## src/rtl/alu_console_p_if.sv

```systemverilog
`default_nettype none
// ============================================================================
// Module   : alu_console_p_if
// Brief    : Operator bus of the ALU console: data/step/chain entry towards
//            the core, display/phase/busy back towards the display driver.
// Revision : 1.0 - initial release
// ============================================================================
interface alu_console_p_if #(
   parameter int WIDTH = 16
);
   logic [WIDTH-1:0] data;
   logic             step;
   logic             chain;
   logic [WIDTH-1:0] display;
   logic [2:0]       phase;
   logic             busy;

   // Operator side: switches/button drive, display side observes.
   modport master (
      output data, step, chain,
      input  display, phase, busy
   );

   // Console core side.
   modport slave (
      input  data, step, chain,
      output display, phase, busy
   );
endinterface
`default_nettype wire

```

## src/rtl/alu_console_p.sv

```systemverilog
`default_nettype none
// ============================================================================
// Module   : alu_console_p
// Brief    : Step-driven ALU console. Operands and opcode are entered one at
//            a time, single-cycle ops and an iterative shift-add multiply are
//            executed, then the display pages between result and flags.
//            Chain mode reuses the last result as operand A.
// Revision : 1.0 - initial release
// ============================================================================
module alu_console_p #(
   parameter int WIDTH = 16,
   parameter int OPW   = 4,
   parameter int SHW   = $clog2(WIDTH)
) (
   input  wire logic      clk,
   input  wire logic      rst,
   alu_console_p_if.slave bus
);

   // ------------------------------------------------------------------------
   // State and opcode encodings
   // ------------------------------------------------------------------------
   localparam logic [2:0] S_LOAD_A   = 3'd0;
   localparam logic [2:0] S_LOAD_B   = 3'd1;
   localparam logic [2:0] S_LOAD_OP  = 3'd2;
   localparam logic [2:0] S_EXEC     = 3'd3;
   localparam logic [2:0] S_SHOW_RES = 3'd4;
   localparam logic [2:0] S_SHOW_FLG = 3'd5;

   localparam logic [OPW-1:0] OP_ADD = OPW'(0);
   localparam logic [OPW-1:0] OP_SUB = OPW'(1);
   localparam logic [OPW-1:0] OP_AND = OPW'(2);
   localparam logic [OPW-1:0] OP_OR  = OPW'(3);
   localparam logic [OPW-1:0] OP_XOR = OPW'(4);
   localparam logic [OPW-1:0] OP_NOT = OPW'(5);
   localparam logic [OPW-1:0] OP_SLL = OPW'(6);
   localparam logic [OPW-1:0] OP_SRL = OPW'(7);
   localparam logic [OPW-1:0] OP_SRA = OPW'(8);
   localparam logic [OPW-1:0] OP_ROL = OPW'(9);
   localparam logic [OPW-1:0] OP_MUL = OPW'(10);

   localparam int MSB = WIDTH - 1;

   // ------------------------------------------------------------------------
   // Registers
   // ------------------------------------------------------------------------
   logic                 step_q;
   logic [2:0]           state_q, state_d;
   logic [WIDTH-1:0]     a_q, b_q;
   logic [OPW-1:0]       op_q;
   logic [WIDTH-1:0]     result_q;
   logic [4:0]           flags_q;
   logic [WIDTH-1:0]     display_q, display_d;
   logic                 busy_d;

   logic [2*WIDTH-1:0]   mul_acc_q;
   logic [2*WIDTH-1:0]   mul_mcand_q;
   logic [WIDTH-1:0]     mul_mplier_q;
   logic [SHW-1:0]       mul_cnt_q;

   // ------------------------------------------------------------------------
   // Combinational helpers
   // ------------------------------------------------------------------------
   logic                 w_stp;
   logic [SHW-1:0]       w_amt;
   logic [WIDTH:0]       w_add;
   logic [WIDTH-1:0]     w_sub;
   logic [WIDTH:0]       w_sll;      // bit WIDTH is the last bit shifted out
   logic [WIDTH:0]       w_srl;      // bit 0 is the last bit shifted out
   logic [WIDTH:0]       w_sra;
   logic [2*WIDTH-1:0]   w_rol2;     // upper half is the rotated operand
   logic [2*WIDTH-1:0]   w_mul_acc_nxt;
   logic                 w_mul_last;
   logic                 w_exec_done;
   logic [WIDTH-1:0]     w_res;
   logic                 w_c, w_v, w_err;
   logic [4:0]           w_flags;

   assign w_stp = bus.step & ~step_q;
   assign w_amt = b_q[SHW-1:0];

   // Shifting a one-bit-extended operand keeps the shifted-out bit in the
   // extension, so amount 0 naturally yields C = 0.
   assign w_add  = {1'b0, a_q} + {1'b0, b_q};
   assign w_sub  = a_q - b_q;
   assign w_sll  = {1'b0, a_q} << w_amt;
   assign w_srl  = {a_q, 1'b0} >> w_amt;
   assign w_sra  = $unsigned($signed({a_q, 1'b0}) >>> w_amt);
   assign w_rol2 = {a_q, a_q} << w_amt;

   // One shift-add step: the accumulator absorbs the current partial product.
   assign w_mul_acc_nxt = mul_acc_q + (mul_mplier_q[0] ? mul_mcand_q : '0);
   assign w_mul_last    = (mul_cnt_q == SHW'(WIDTH - 1));

   // Single-cycle ops finish on the first EXEC clock, MUL on its last step.
   assign w_exec_done = (state_q == S_EXEC) && ((op_q != OP_MUL) || w_mul_last);

   // ALU: result plus carry/overflow/error for the current opcode.
   always_comb begin
      w_res = '0;
      w_c   = 1'b0;
      w_v   = 1'b0;
      w_err = 1'b0;
      case (op_q)
         OP_ADD: begin
            w_res = w_add[WIDTH-1:0];
            w_c   = w_add[WIDTH];
            w_v   = (a_q[MSB] == b_q[MSB]) && (w_add[MSB] != a_q[MSB]);
         end
         OP_SUB: begin
            w_res = w_sub;
            w_c   = (a_q < b_q);
            w_v   = (a_q[MSB] != b_q[MSB]) && (w_sub[MSB] != a_q[MSB]);
         end
         OP_AND: w_res = a_q & b_q;
         OP_OR:  w_res = a_q | b_q;
         OP_XOR: w_res = a_q ^ b_q;
         OP_NOT: w_res = ~a_q;
         OP_SLL: begin
            w_res = w_sll[WIDTH-1:0];
            w_c   = w_sll[WIDTH];
         end
         OP_SRL: begin
            w_res = w_srl[WIDTH:1];
            w_c   = w_srl[0];
         end
         OP_SRA: begin
            w_res = w_sra[WIDTH:1];
            w_c   = w_sra[0];
         end
         OP_ROL: w_res = w_rol2[2*WIDTH-1:WIDTH];
         OP_MUL: begin
            w_res = w_mul_acc_nxt[WIDTH-1:0];
            w_c   = |w_mul_acc_nxt[2*WIDTH-1:WIDTH];
         end
         default: w_err = 1'b1;
      endcase
   end

   assign w_flags = {w_err, w_v, w_c, w_res[MSB], (w_res == '0)};

   // ------------------------------------------------------------------------
   // FSM
   // ------------------------------------------------------------------------
   // State register; also tracks the button level for edge detection.
   always_ff @(posedge clk or posedge rst) begin
      if (rst) begin
         state_q <= S_LOAD_A;
         step_q  <= 1'b0;
      end else begin
         state_q <= state_d;
         step_q  <= bus.step;
      end
   end

   // Next-state logic; button events during EXEC are dropped, not queued.
   always_comb begin
      state_d = state_q;
      case (state_q)
         S_LOAD_A:   if (w_stp) state_d = S_LOAD_B;
         S_LOAD_B:   if (w_stp) state_d = S_LOAD_OP;
         S_LOAD_OP:  if (w_stp) state_d = S_EXEC;
         S_EXEC:     if (w_exec_done) state_d = S_SHOW_RES;
         S_SHOW_RES: if (w_stp) state_d = S_SHOW_FLG;
         S_SHOW_FLG: if (w_stp) state_d = bus.chain ? S_LOAD_B : S_LOAD_A;
         default:    state_d = S_LOAD_A;
      endcase
   end

   // Output decode: busy flag and the word to be registered onto the display.
   always_comb begin
      busy_d    = (state_q == S_EXEC);
      display_d = '0;
      case (state_q)
         S_LOAD_A, S_LOAD_B, S_LOAD_OP: display_d = bus.data;
         S_SHOW_RES:                    display_d = result_q;
         S_SHOW_FLG:                    display_d = {{(WIDTH-5){1'b0}}, flags_q};
         default:                       display_d = '0;
      endcase
   end

   // Display register: one clock behind the state/data it reflects.
   always_ff @(posedge clk or posedge rst) begin
      if (rst) display_q <= '0;
      else     display_q <= display_d;
   end

   // ------------------------------------------------------------------------
   // Datapath
   // ------------------------------------------------------------------------
   // Operand/opcode capture, chain reload of A, and result/flags write-back.
   always_ff @(posedge clk or posedge rst) begin
      if (rst) begin
         a_q      <= '0;
         b_q      <= '0;
         op_q     <= '0;
         result_q <= '0;
         flags_q  <= '0;
      end else begin
         if (state_q == S_LOAD_A && w_stp)  a_q  <= bus.data;
         if (state_q == S_LOAD_B && w_stp)  b_q  <= bus.data;
         if (state_q == S_LOAD_OP && w_stp) op_q <= bus.data[OPW-1:0];
         if (state_q == S_SHOW_FLG && w_stp && bus.chain) a_q <= result_q;
         if (w_exec_done) begin
            result_q <= w_res;
            flags_q  <= w_flags;
         end
      end
   end

   // Multiplier: primed when the opcode is committed, then one shift-add per
   // EXEC clock for exactly WIDTH clocks.
   always_ff @(posedge clk or posedge rst) begin
      if (rst) begin
         mul_acc_q    <= '0;
         mul_mcand_q  <= '0;
         mul_mplier_q <= '0;
         mul_cnt_q    <= '0;
      end else if (state_q == S_LOAD_OP && w_stp) begin
         mul_acc_q    <= '0;
         mul_mcand_q  <= {{WIDTH{1'b0}}, a_q};
         mul_mplier_q <= b_q;
         mul_cnt_q    <= '0;
      end else if (state_q == S_EXEC && op_q == OP_MUL) begin
         mul_acc_q    <= w_mul_acc_nxt;
         mul_mcand_q  <= {mul_mcand_q[2*WIDTH-2:0], 1'b0};
         mul_mplier_q <= {1'b0, mul_mplier_q[WIDTH-1:1]};
         mul_cnt_q    <= mul_cnt_q + SHW'(1);
      end
   end

   assign bus.display = display_q;
   assign bus.phase   = state_q;
   assign bus.busy    = busy_d;

endmodule
`default_nettype wire

```

## src/flat_wrapper.sv

```systemverilog
// flat-port wrapper written by rule: the top's interface ports become plain ports
module alu_console_p_flat 
#(
   parameter int WIDTH = 16,
   parameter int OPW   = 4,
   parameter int SHW   = $clog2(WIDTH)
)
  (clk, rst, bus_data, bus_step, bus_chain, bus_display, bus_phase, bus_busy);
  alu_console_p_if #(.WIDTH(WIDTH)) bus_i ();
  input  wire logic clk;
  input  wire logic rst;
  input wire logic [$bits(bus_i.data)-1:0] bus_data;
  input wire logic [$bits(bus_i.step)-1:0] bus_step;
  input wire logic [$bits(bus_i.chain)-1:0] bus_chain;
  output wire logic [$bits(bus_i.display)-1:0] bus_display;
  output wire logic [$bits(bus_i.phase)-1:0] bus_phase;
  output wire logic [$bits(bus_i.busy)-1:0] bus_busy;
  assign bus_i.data = bus_data;
  assign bus_i.step = bus_step;
  assign bus_i.chain = bus_chain;
  assign bus_display = bus_i.display;
  assign bus_phase = bus_i.phase;
  assign bus_busy = bus_i.busy;
  alu_console_p #(.WIDTH(WIDTH), .OPW(OPW), .SHW(SHW)) u_core (.clk(clk), .rst(rst), .bus(bus_i));
endmodule
```

## config.mk

```make
export PLATFORM = asap7
export DESIGN_NAME = alu_console_p_flat
export DESIGN_NICKNAME = d
export VERILOG_FILES = /design/src/rtl/alu_console_p_if.sv /design/src/rtl/alu_console_p.sv /design/src/flat_wrapper.sv
export SDC_FILE = /design/constraint.sdc
export NUM_CORES = 1
export LEC_CHECK = 0
export BUFFER_PORTS_ARGS = -buffer_cell BUFx2_ASAP7_75t_R
export CAP_MARGIN = 15
export CORE_MARGIN = 1.5
export CORE_UTILIZATION = 30
export CORNER = BC
export CTS_CLUSTER_DIAMETER = 15
export DETAILED_ROUTE_END_ITERATION = 10
export GPL_TIMING_DRIVEN = 0
export SETUP_SLACK_MARGIN = 15.0
export SLEW_MARGIN = 10
export SYNTH_ARGS = -nofsm -noshare
export SYNTH_HDL_FRONTEND = slang
export SYNTH_SLANG_ARGS = --single-unit
```

## constraint.sdc

```tcl
# times in ps, capacitances in fF
create_clock -name clk -period 720 [get_ports clk]
set_input_delay 144 -clock clk [delete_from_list [all_inputs] [get_ports clk]]
set_output_delay 144 -clock clk [all_outputs]
set_load 2 [all_outputs]
```

==> results of run 1 <==
==> layout make-up <==
| class | count | area [sq um] |
|---|---|---|
| sequential | 160 | 60.7 |
| clock inverter | 12 | 2.58 |
| fill | 3671 | 516 |
| tap | 258 | 7.52 |
| timing repair buffer | 42 | 3.81 |
| tie | 160 | 7.00 |
| clock buffer | 20 | 6.01 |
| inverter | 136 | 6.04 |
| buffer | 194 | 14.9 |
| multi-input combinational | 1399 | 156 |
==> synthesized netlist by cell type, drive strengths merged (4+ instances only) <==
| cell | count | share of area |
|---|---|---|
| AND5 | 7 | 0.0034 |
| MAJ | 45 | 0.025 |
| OR2 | 90 | 0.033 |
| AO21 | 161 | 0.059 |
| OA221 | 6 | 0.0059 |
| OR4 | 41 | 0.018 |
| BUF | 194 | 0.063 |
| OA21 | 110 | 0.047 |
| INV | 136 | 0.025 |
| NAND3 | 5 | 0.0034 |
| AO221 | 12 | 0.0074 |
| OR5 | 29 | 0.014 |
| OR3 | 112 | 0.041 |
| AND2 | 50 | 0.019 |
| XNOR2 | 105 | 0.071 |
| AO31 | 4 | 0.0039 |
| OA211 | 86 | 0.042 |
| AO22 | 8 | 0.0044 |
| OA222 | 9 | 0.0066 |
| AO32 | 51 | 0.025 |
| OA22 | 29 | 0.018 |
| AO211 | 8 | 0.0079 |
| NAND2 | 73 | 0.027 |
| AOI211 | 5 | 0.0037 |
| AO33 | 10 | 0.0061 |
| OA33 | 4 | 0.0025 |
| OAI21 | 47 | 0.023 |
| AND3 | 54 | 0.020 |
| NOR3 | 5 | 0.0034 |
| NOR2 | 81 | 0.030 |
| OAI22 | 36 | 0.022 |
| DFFASRHQN | 160 | 0.26 |
| AOI22 | 16 | 0.0098 |
| AND4 | 30 | 0.013 |
| AOI21 | 45 | 0.022 |
| XOR2 | 13 | 0.0088 |
==> state kept, by name, indices dropped and copies added, names as in the netlist <==
register and count:
u_core.mul_mcand_q 32, u_core.mul_cnt_q 4, u_core.flags_q 5, u_core.mul_acc_q 32, u_core.bus.phase 3, u_core.op_q 4, u_core.b_q 16, u_core.result_q 15
u_core.bus.display 16, u_core.step_q 1, u_core.a_q 16, u_core.mul_mplier_q 16
==> stage by stage <==
| step | hold WS [ps] | utilization |
|---|---|---|
| global placement | 37.4 | 0.326 |
| finish | 37.9 | 0.339 |
| global route | 39.0 | 0.339 |
| CTS | 37.8 | 0.339 |
| floorplan | 36.1 | - |
| detailed placement | 38.0 | 0.328 |
==> kinds of logic (layout without fill, tap and decap cells) <==
logic type / count (synthesis) / after routing / synth area share
compound gates: 656 / 656 / 0.325
simple gates: 577 / 577 / 0.225
buf+inv: 330 / 404 / 0.0879
flops: 160 / 160 / 0.255
xor+xnor: 118 / 118 / 0.0798
fa+ha+maj: 48 / 48 / 0.0274
other cells: 1 / 160 / 0.000184
==> worst max-delay path: stages, from the launching register on <==
cell and delay [ps]:
DFFASRHQNx1 48, BUFx6f 21, BUFx2 27, BUFx2 35, BUFx2 36, BUFx3 31
BUFx2 36, OR2x2 27, FAx1 24, INVx1 19, AO21x1 18, AO221x1 23
AO32x1 33, AO21x1 32, AND2x2 25, XNOR2x2 25, OR2x2 18, AND4x1 22
AND4x1 26, AO32x1 19
==> layer usage <==
metal	GRT usage	routed length [um]
M3	0.182	3660
M4	0.0355	1100
M7	0	0
M5	0.0157	164
M6	0	4
M2	0.216	2750
==> final timing paths <==
path	slack, ps	cells after the start	to
max	157	19	u_core.flags_q[0]
min	38	1	u_core.mul_mplier_q[11]
max reg2reg	157	19	u_core.flags_q[0]
min reg2reg	38	1	u_core.mul_mplier_q[11]
max in group asynchronous	534	4	u_core.mul_acc_q[11]
min in group asynchronous	85	2	u_core.bus.display[15]
==> power by group <==
group | switching (mW) | internal (mW)
Combinational | 1.39 | 1.20
Sequential | 0.106 | 0.502
Clock | 0.175 | 0.256
Total | 1.67 | 1.96
==> reports/metrics.csv, run 1 <==
stage;metric;value;unit
outcome;outcome;finished clean;
worst_setup_path;cp_max_fo;10;
synth;ys.warnings.count;1;
sta;maxSlewHeadroom;0.712;
layout;final_common_cell;BUFx2;
sta;worst_slew_pin_slew;92.1;ps
worst_setup_path;start_kind;flop;
sta;setup_slack;157;ps
place;hpwl;5.93;mm
layout;antenna_cells;0;
worst_setup_path;worstPathRequired;771;ps
synth;syn-instance-count;1890;
sta;clock_skew;15.4;ps
sta;slew_viol_final;0;
worst_setup_path;critical_path.startpoint;u_core.mul_mplier_q[0];
floorplanning;core_area;781;sq um
worst_setup_path;cp.arrival;614;ps
layout;fin_nets;2133;
layout;area.growth.synth_to_final;11.3;%
global_routing;grt_usage;0.0922;
clock_network;clk_latency;70;ps
drt;routed-via-count;20900;
clock_network;root_buffer;BUFx8;
worst_setup_path;crit_path_end_kind;flop;
worst_setup_path;timing.rr.start;u_core.mul_mplier_q[0];
synth;synthDistinctLibCells;48;
sta;fin_setup_tns;0;ps
clock_network;cts_hold_buf;0;
floorplanning;ios;40;
clock_network;numCtsBuffers;17;
clock_network;tritoncts;built;
run;maxCapViolations;0;
place;place_ws;165;ps
worst_hold_path;worstHoldStart;u_core.mul_mplier_q[11];
worst_hold_path;worstHoldPathType;flop to flop;
place;placed_area;256;sq um
sta;period_share;0.782;
drt;drc;0;
drt;drt_wl_total;7.69;mm
sta;period_needed;563;ps
global_routing;grt_first_pass_wirelength;11.0;mm
clock_network;cts_sinks;160;
floorplanning;die_area;970;sq um
synth;netlist_area;238;sq um
sta;finalHoldViolCount;0;
global_routing;grt_pass1_vias;17900;
layout;final_cell_area;264;sq um
synth;synthFlopType;DFFASRHQNx1;
drt;routed_via_density;8.80;
drt;drtIter0Drc;689;
floorplanning;start_util;0.304;
global_routing;grt_max_degree;49;
place;dp_cells;2349;
synth;async_flop_share;1.00;
drt;drtAntennaViolNets;0;
drt;first_pass_iters;5;
clock_network;clk_path_buf_depth;2;
floorplanning;fp.dieW;31.1;um
synth;synth_area_per_cell;0.126;sq um
global_routing;grt-ovfl-total;0;
place;port_buffers;39;
sta;final-setup-viol-count;0;
layout;final_cell_mix;213 x BUFx2, 161 x AO21x1, 160 x DFFASRHQNx1, 160 x TIEHIx1, 131 x INVx1;
pwr;finalPower;3.63;mW
floorplanning;die_h;31.1;um
sta;rsz0062_at_grt;no;
synth;synth_seq_cells;160;
layout;stdcell_count;2381;
floorplanning;rows;103;
pwr;cellPowerDensity;13700;nW/um^2
clock_network;postCtsSetupBuffers;0;
pwr;worst_ir_drop_vdd;3.44;mV
clock_network;clk_pin_slew_worst_paths;11;ps
worst_setup_path;path_class;flop to flop;
drt;wire_per_inst;3.23;um
pwr;power_leakage;158;nW
clock_network;cts_max_level;4;
synth;ys_seq_area_frac;0.255;
clock_network;cts_resized;0;
place;gp_congestion;0.654;
sta;max_freq;1.78;GHz
layout;drive_gt1_frac;0.398;
No activity file was read; power rests on OpenSTA's default activity.
==> inputs of run 2 (changes only) <==
clock period = 550 ps   (was 720 ps; I/O delays follow)
==> run 2 against run 1 <==
Effect of this change:
- highest routed layer unchanged
- clock-buffer cell count did not move
- sequential share of layout area about the same
- utilization hardly changed
- clock skew rose by 2.2 ps
- critical path type unchanged
- global-route usage unchanged
- first-iteration DRC count down 5.8%
- die area unchanged
- fmax is 8.5% higher
==> reports/metrics.csv, run 2 (synthesized netlist as in run 1, its figures left out) <==
stage;metric;value;unit
clock_network;postCtsSetupBuffers;0;
worst_hold_path;worstHoldPathType;flop to flop;
layout;drive_gt1_frac;0.398;
sta;rsz0062_at_grt;no;
clock_network;cts_max_level;4;
outcome;outcome;finished clean;
floorplanning;die_h;31.1;um
global_routing;grt_pass1_vias;17900;
worst_setup_path;timing.rr.start;u_core.mul_mplier_q[0];
drt;routed_via_density;8.76;
worst_setup_path;critPathMaxStageDelay;48;ps
drt;routed-via-count;20800;
layout;fin_util;0.339;
layout;fin_nets;2132;
sta;max_freq;1.93;GHz
pwr;power_leakage;158;nW
drt;first_pass_iters;5;
sta;maxSlewHeadroom;0.697;
layout;final_cell_mix;211 x BUFx2, 161 x AO21x1, 160 x DFFASRHQNx1, 160 x TIEHIx1, 131 x INVx1;
floorplanning;ios;40;
pwr;worst_ir_drop_vdd;4.50;mV
place;hpwl;5.93;mm
place;gp_congestion;0.654;
sta;finalHoldViolCount;0;
global_routing;grt_first_pass_wirelength;11.0;mm
layout;reg_top3;u_core.mul_acc_q x32, u_core.mul_mcand_q x32;
sta;fin_setup_tns;0;ps
layout;antenna_cells;0;
clock_network;clk_path_buf_depth;2;
worst_setup_path;crit_buf_inv;6;
drt;drtAntennaViolNets;0;
sta;worst_slew_pin_slew;96.9;ps
sta;period_share;0.944;
run;maxCapViolations;0;
pwr;cellPowerDensity;18000;nW/um^2
floorplanning;start_util;0.304;
worst_setup_path;cp_max_fo;19;
pwr;finalPower;4.75;mW
layout;final_common_cell;BUFx2;
clock_network;clk_latency;72;ps
drt;wire_per_inst;3.23;um
worst_setup_path;cp_top_family;buffers and inverters;
global_routing;grt_usage;0.0922;
sta;period_needed;519;ps
worst_setup_path;cp_cell_sequence;BUFx6f -> BUFx2 -> BUFx2 -> BUFx3 -> BUFx4f -> OR2x2 -> FAx1 -> INVx1 -> AO21x1 -> AO221x1 -> AO32x1 -> AO21x1 -> AND2x2 -> XNOR2x2 -> OR2x2 -> AND4x1 -> AND4x1 -> AO32x1;
clock_network;cts_hold_buf;0;
worst_setup_path;ff2ff_setup_slack;31;ps
worst_setup_path;crit_path_end_kind;flop;
clock_network;clk_pin_slew_worst_paths;12;ps
sta;slew_viol_final;0;
worst_setup_path;critical_path.startpoint;u_core.mul_mplier_q[0];
global_routing;grt_max_degree;49;
worst_setup_path;cp.arrival;572;ps
drt;drc;0;
floorplanning;core_area;781;sq um
place;port_buffers;39;
global_routing;grt-ovfl-total;0;
sta;setup_slack;31.0;ps
floorplanning;die_area;970;sq um
sta;clock_skew;17.6;ps
place;place_ws;-4.86;ps
worst_setup_path;worstPathRequired;603;ps
layout;area.growth.synth_to_final;11.3;%
worst_setup_path;start_kind;flop;
clock_network;root_buffer;BUFx8;
worst_hold_path;worstHoldStart;u_core.mul_mplier_q[11];
worst_setup_path;path_class;flop to flop;
worst_setup_path;critPathSlowestCell;DFFASRHQNx1;
drt;drt_wl_total;7.68;mm
floorplanning;fp.dieW;31.1;um
drt;drtIter0Drc;649;
clock_network;tritoncts;built;
floorplanning;rows;103;
clock_network;numCtsBuffers;17;
clock_network;cts_sinks;160;
sta;final-setup-viol-count;0;
## run 2: cell types whose count changed in the layout (fill, tap and decap cells not counted)
| cell | change |
|---|---|
| BUFx4f | +1 |
| BUFx2 | -2 |
## run 2: repair_timing
item / in CTS / in global routing
endpoints found under the setup margin: 2 / 3
pin swaps: 0 / 0
endpoints found under the hold margin: 0 / 0
resized for setup: 1 / 1
## run 2: path summary, 6_finish.rpt
check                                           to  depth (start not counted)
max                              u_core.flags_q[0]                         18
min                        u_core.mul_mplier_q[11]                          1
max reg2reg                      u_core.flags_q[0]                         18
min reg2reg                u_core.mul_mplier_q[11]                          1
max in group asynchronous     u_core.mul_acc_q[11]                          4
min in group asynchronous   u_core.bus.display[15]                          2
## run 2: area by class of cell
type / count / area, sq um
fill: 3671 / 517
multi-input combinational: 1399 / 156
sequential: 160 / 60.7
buffer: 193 / 14.8
tap: 258 / 7.52
tie: 160 / 7.00
inverter: 136 / 6.04
clock buffer: 20 / 6.01
timing repair buffer: 42 / 3.81
clock inverter: 12 / 2.58
## run 2: power by group
part	total, mW	internal, mW	switching, mW
clock	0.566	0.337	0.229
combinational	3.39	1.57	1.82
sequential	0.796	0.657	0.139
total	4.75	2.56	2.19
## run 2: layer usage
layer	wire length [um]	global-route usage
M2	2740	0.216
M3	3660	0.182
M4	1120	0.0355
M5	156	0.0157
M6	3	0
M7	0	0
## run 2: stage by stage
| stage | area, sq um | hold WS (ps) | std cells |
|---|---|---|---|
| final | 264 | 37.9 | 2380 |
| after detailed placement | 256 | 38.0 | 2349 |
| after floorplan | 244 | 36.1 | 2049 |
| after CTS | 264 | 31.9 | 2381 |
| after global routing | 264 | 39.0 | 2380 |
| after global placement | 255 | 37.4 | 2346 |
## run 2: worst register-to-register path: stages, from the launching register on
cell	delay (ps)
DFFASRHQNx1	48
BUFx6f	21
BUFx2	27
BUFx2	37
BUFx3	31
BUFx4f	32
OR2x2	27
FAx1	24
INVx1	19
AO21x1	19
AO221x1	23
AO32x1	34
AO21x1	33
AND2x2	25
XNOR2x2	25
OR2x2	19
AND4x1	22
AND4x1	26
AO32x1	20
==> inputs of run 3 (changes only) <==
CORE_ASPECT_RATIO = 0.75   (was default)
==> run 3 against run 2 <==
Effect of this change:
- clock skew increased by 2.6 ps
- critical path depth unchanged
- global-route usage about the same
- sequential power increased by 0.6%
- routed wire length increased by 1.9%
- fmax decreased by 1.3%
- utilization about the same
- largest cell class unchanged
- largest power group unchanged
==> reports/metrics.csv, run 3 (synthesized netlist as in run 1, its figures left out) <==
stage;metric;value;unit
floorplanning;die_h;27.4;um
place;gp_congestion;0.665;
drt;first_pass_iters;5;
sta;period_needed;526;ps
worst_setup_path;critPathSlowestCell;DFFASRHQNx1;
layout;final_common_cell;BUFx2;
layout;area.growth.synth_to_final;11.3;%
clock_network;numCtsBuffers;17;
sta;setup_slack;24.5;ps
clock_network;cts_max_level;4;
worst_setup_path;worstPathRequired;603;ps
drt;drtIter0Drc;602;
floorplanning;fp.dieW;35.5;um
worst_setup_path;ff2ff_setup_slack;24;ps
sta;finalHoldViolCount;0;
worst_setup_path;cp_max_fo;19;
floorplanning;core_area;780;sq um
clock_network;clk_latency;74;ps
place;place_ws;-3.79;ps
global_routing;grt_first_pass_wirelength;11.1;mm
worst_setup_path;reg2reg_depth;18;
clock_network;root_buffer;BUFx8;
global_routing;grt-ovfl-total;0;
sta;worst_slew_pin_slew;107;ps
layout;final_cell_mix;211 x BUFx2, 161 x AO21x1, 160 x DFFASRHQNx1, 160 x TIEHIx1, 131 x INVx1;
run;maxCapViolations;0;
sta;period_share;0.956;
place;hpwl;6.03;mm
global_routing;grt_usage;0.0926;
drt;dr_wl_m4;1.27;mm
layout;drive_gt1_frac;0.398;
clock_network;clk_pin_slew_worst_paths;12;ps
layout;antenna_cells;0;
outcome;outcome;finished clean;
pwr;switching_power;2.23;mW
layout;fin_nets;2132;
layout;final_cell_area;264;sq um
worst_setup_path;cp.arrival;579;ps
worst_setup_path;path_class;flop to flop;
drt;routedLengthm2;3.06;mm
worst_setup_path;critical_path.startpoint;u_core.mul_mplier_q[0];
sta;slew_viol_final;0;
place;placed_area;255;sq um
global_routing;grt_pass1_vias;17800;
worst_hold_path;worstHoldPathType;flop to flop;
worst_setup_path;timing.rr.start;u_core.mul_mplier_q[0];
sta;clock_skew;20.2;ps
drt;drtAntennaViolNets;0;
sta;maxSlewHeadroom;0.664;
worst_setup_path;r2r_end;u_core.flags_q[0];
drt;wire_per_inst;3.34;um
clock_network;postCtsSetupBuffers;0;
pwr;power_leakage;158;nW
floorplanning;rows;89;
global_routing;grt_max_degree;49;
floorplanning;start_util;0.305;
floorplanning;ios;40;
worst_setup_path;crit_end;u_core.flags_q[0];
pwr;cellPowerDensity;18100;nW/um^2
sta;final-setup-viol-count;0;
sta;max_freq;1.90;GHz
worst_setup_path;start_kind;flop;
floorplanning;die_area;971;sq um
clock_network;cts_sinks;160;
drt;drc;0;
pwr;seq_power_share;0.168;
drt;routed_via_density;9.12;
sta;rsz0062_at_grt;no;
layout;reg_top3;u_core.mul_acc_q x32, u_core.mul_mcand_q x32;
pwr;pwr-share-clk;0.119;
worst_setup_path;critPathMaxStageDelay;50;ps
pwr;intPower;2.54;mW
place;port_buffers;39;
pwr;worst_ir_drop_vdd;4.97;mV
drt;drt_wl_total;7.82;mm
pwr;p_sw_frac;0.467;
worst_setup_path;cp_cell_sequence;BUFx6f -> BUFx2 -> BUFx2 -> BUFx3 -> BUFx4f -> OR2x2 -> FAx1 -> INVx1 -> AO21x1 -> AO221x1 -> AO32x1 -> AO21x1 -> AND2x2 -> XNOR2x2 -> OR2x2 -> AND4x1 -> AND4x1 -> AO32x1;
drt;routed-via-count;21400;
sta;fin_setup_tns;0;ps
pwr;finalPower;4.77;mW
drt;routed-wl-m3;3.33;mm
clock_network;tritoncts;built;
clock_network;clk_path_buf_depth;2;
worst_setup_path;crit_path_end_kind;flop;
pwr;pwr-share-comb;0.714;
[run 3: changes by cell type in the layout (fill, tap and decap cells not counted), sizes merged]
cell	delta
INV	-3
CKINVDC	+5
BUF	-2
[run 3: power groups by stage]
stage	clock, mW	sequential (mW)	combinational (mW)
2_1_floorplan	0	0.777	2.84
3_3_place_gp	0	0.814	3.32
3_5_place_dp	0	0.808	3.33
4_1_cts	0.567	0.799	3.34
5_1_grt	0.588	0.809	3.48
6_report	0.566	0.801	3.41
[run 3: final cells by class]
| cell class | count | area [sq um] |
|---|---|---|
| Fill cell | 3610 | 516 |
| Clock inverter | 14 | 3.94 |
| Tie cell | 160 | 7.00 |
| Buffer | 193 | 14.8 |
| Tap cell | 223 | 6.50 |
| Sequential cell | 160 | 60.7 |
| Timing Repair Buffer | 42 | 3.81 |
| Clock buffer | 18 | 5.54 |
| Multi-Input combinational cell | 1399 | 156 |
| Inverter | 136 | 6.04 |
[run 3: how the worst min path moves through the flow]
stage / startpoint / to / slack (ps) / depth (start not counted)
after floorplan: u_core.flags_q[2] / u_core.flags_q[2] / 36 / 1
after global placement: u_core.mul_mplier_q[7] / u_core.mul_mplier_q[7] / 37 / 1
after detailed placement: u_core.mul_mplier_q[7] / u_core.mul_mplier_q[7] / 38 / 1
after CTS: u_core.mul_mplier_q[7] / u_core.mul_mplier_q[7] / 38 / 1
after global routing: bus_step / u_core.step_q / 35 / 1
final: u_core.mul_mplier_q[12] / u_core.mul_mplier_q[12] / 38 / 1
[run 3: what timing repair did]
item / 4_1_cts / 5_1_grt
gates resized for setup: 1 / 1
endpoints found under the setup margin: 2 / 1
hold buffers: 0 / 0
[run 3: routing by layer]
layer | up-vias | track usage | share of wire
M6 | 0 | 0.000691 | 0.0017
M3 | 2036 | 0.158 | 0.43
M2 | 12000 | 0.241 | 0.39
M7 | - | 0 | 0
M4 | 171 | 0.0415 | 0.16
M1 | 7163 | - | -
M5 | 6 | 0.0160 | 0.019
[run 3: per-stage QoR]
step	instances	utilization	hold WS, ps
final	2345	0.339	37.7
after global routing	2345	0.339	35.3
after CTS	2345	0.339	37.9
after detailed placement	2314	0.327	37.7
after global placement	2311	0.325	37.4
after floorplan	2049	-	36.1
[run 3: worst max-delay path, delay by kind of cell (launching register included)]
kind / cells / cell delay [ps]
AOI/OAI and AO/OA: 5 / 126
xor gates and xnor gates: 1 / 25
adders and majority gates: 1 / 22
buffers and inverters: 6 / 163
DFF: 1 / 50
and+or+nand+nor: 5 / 117
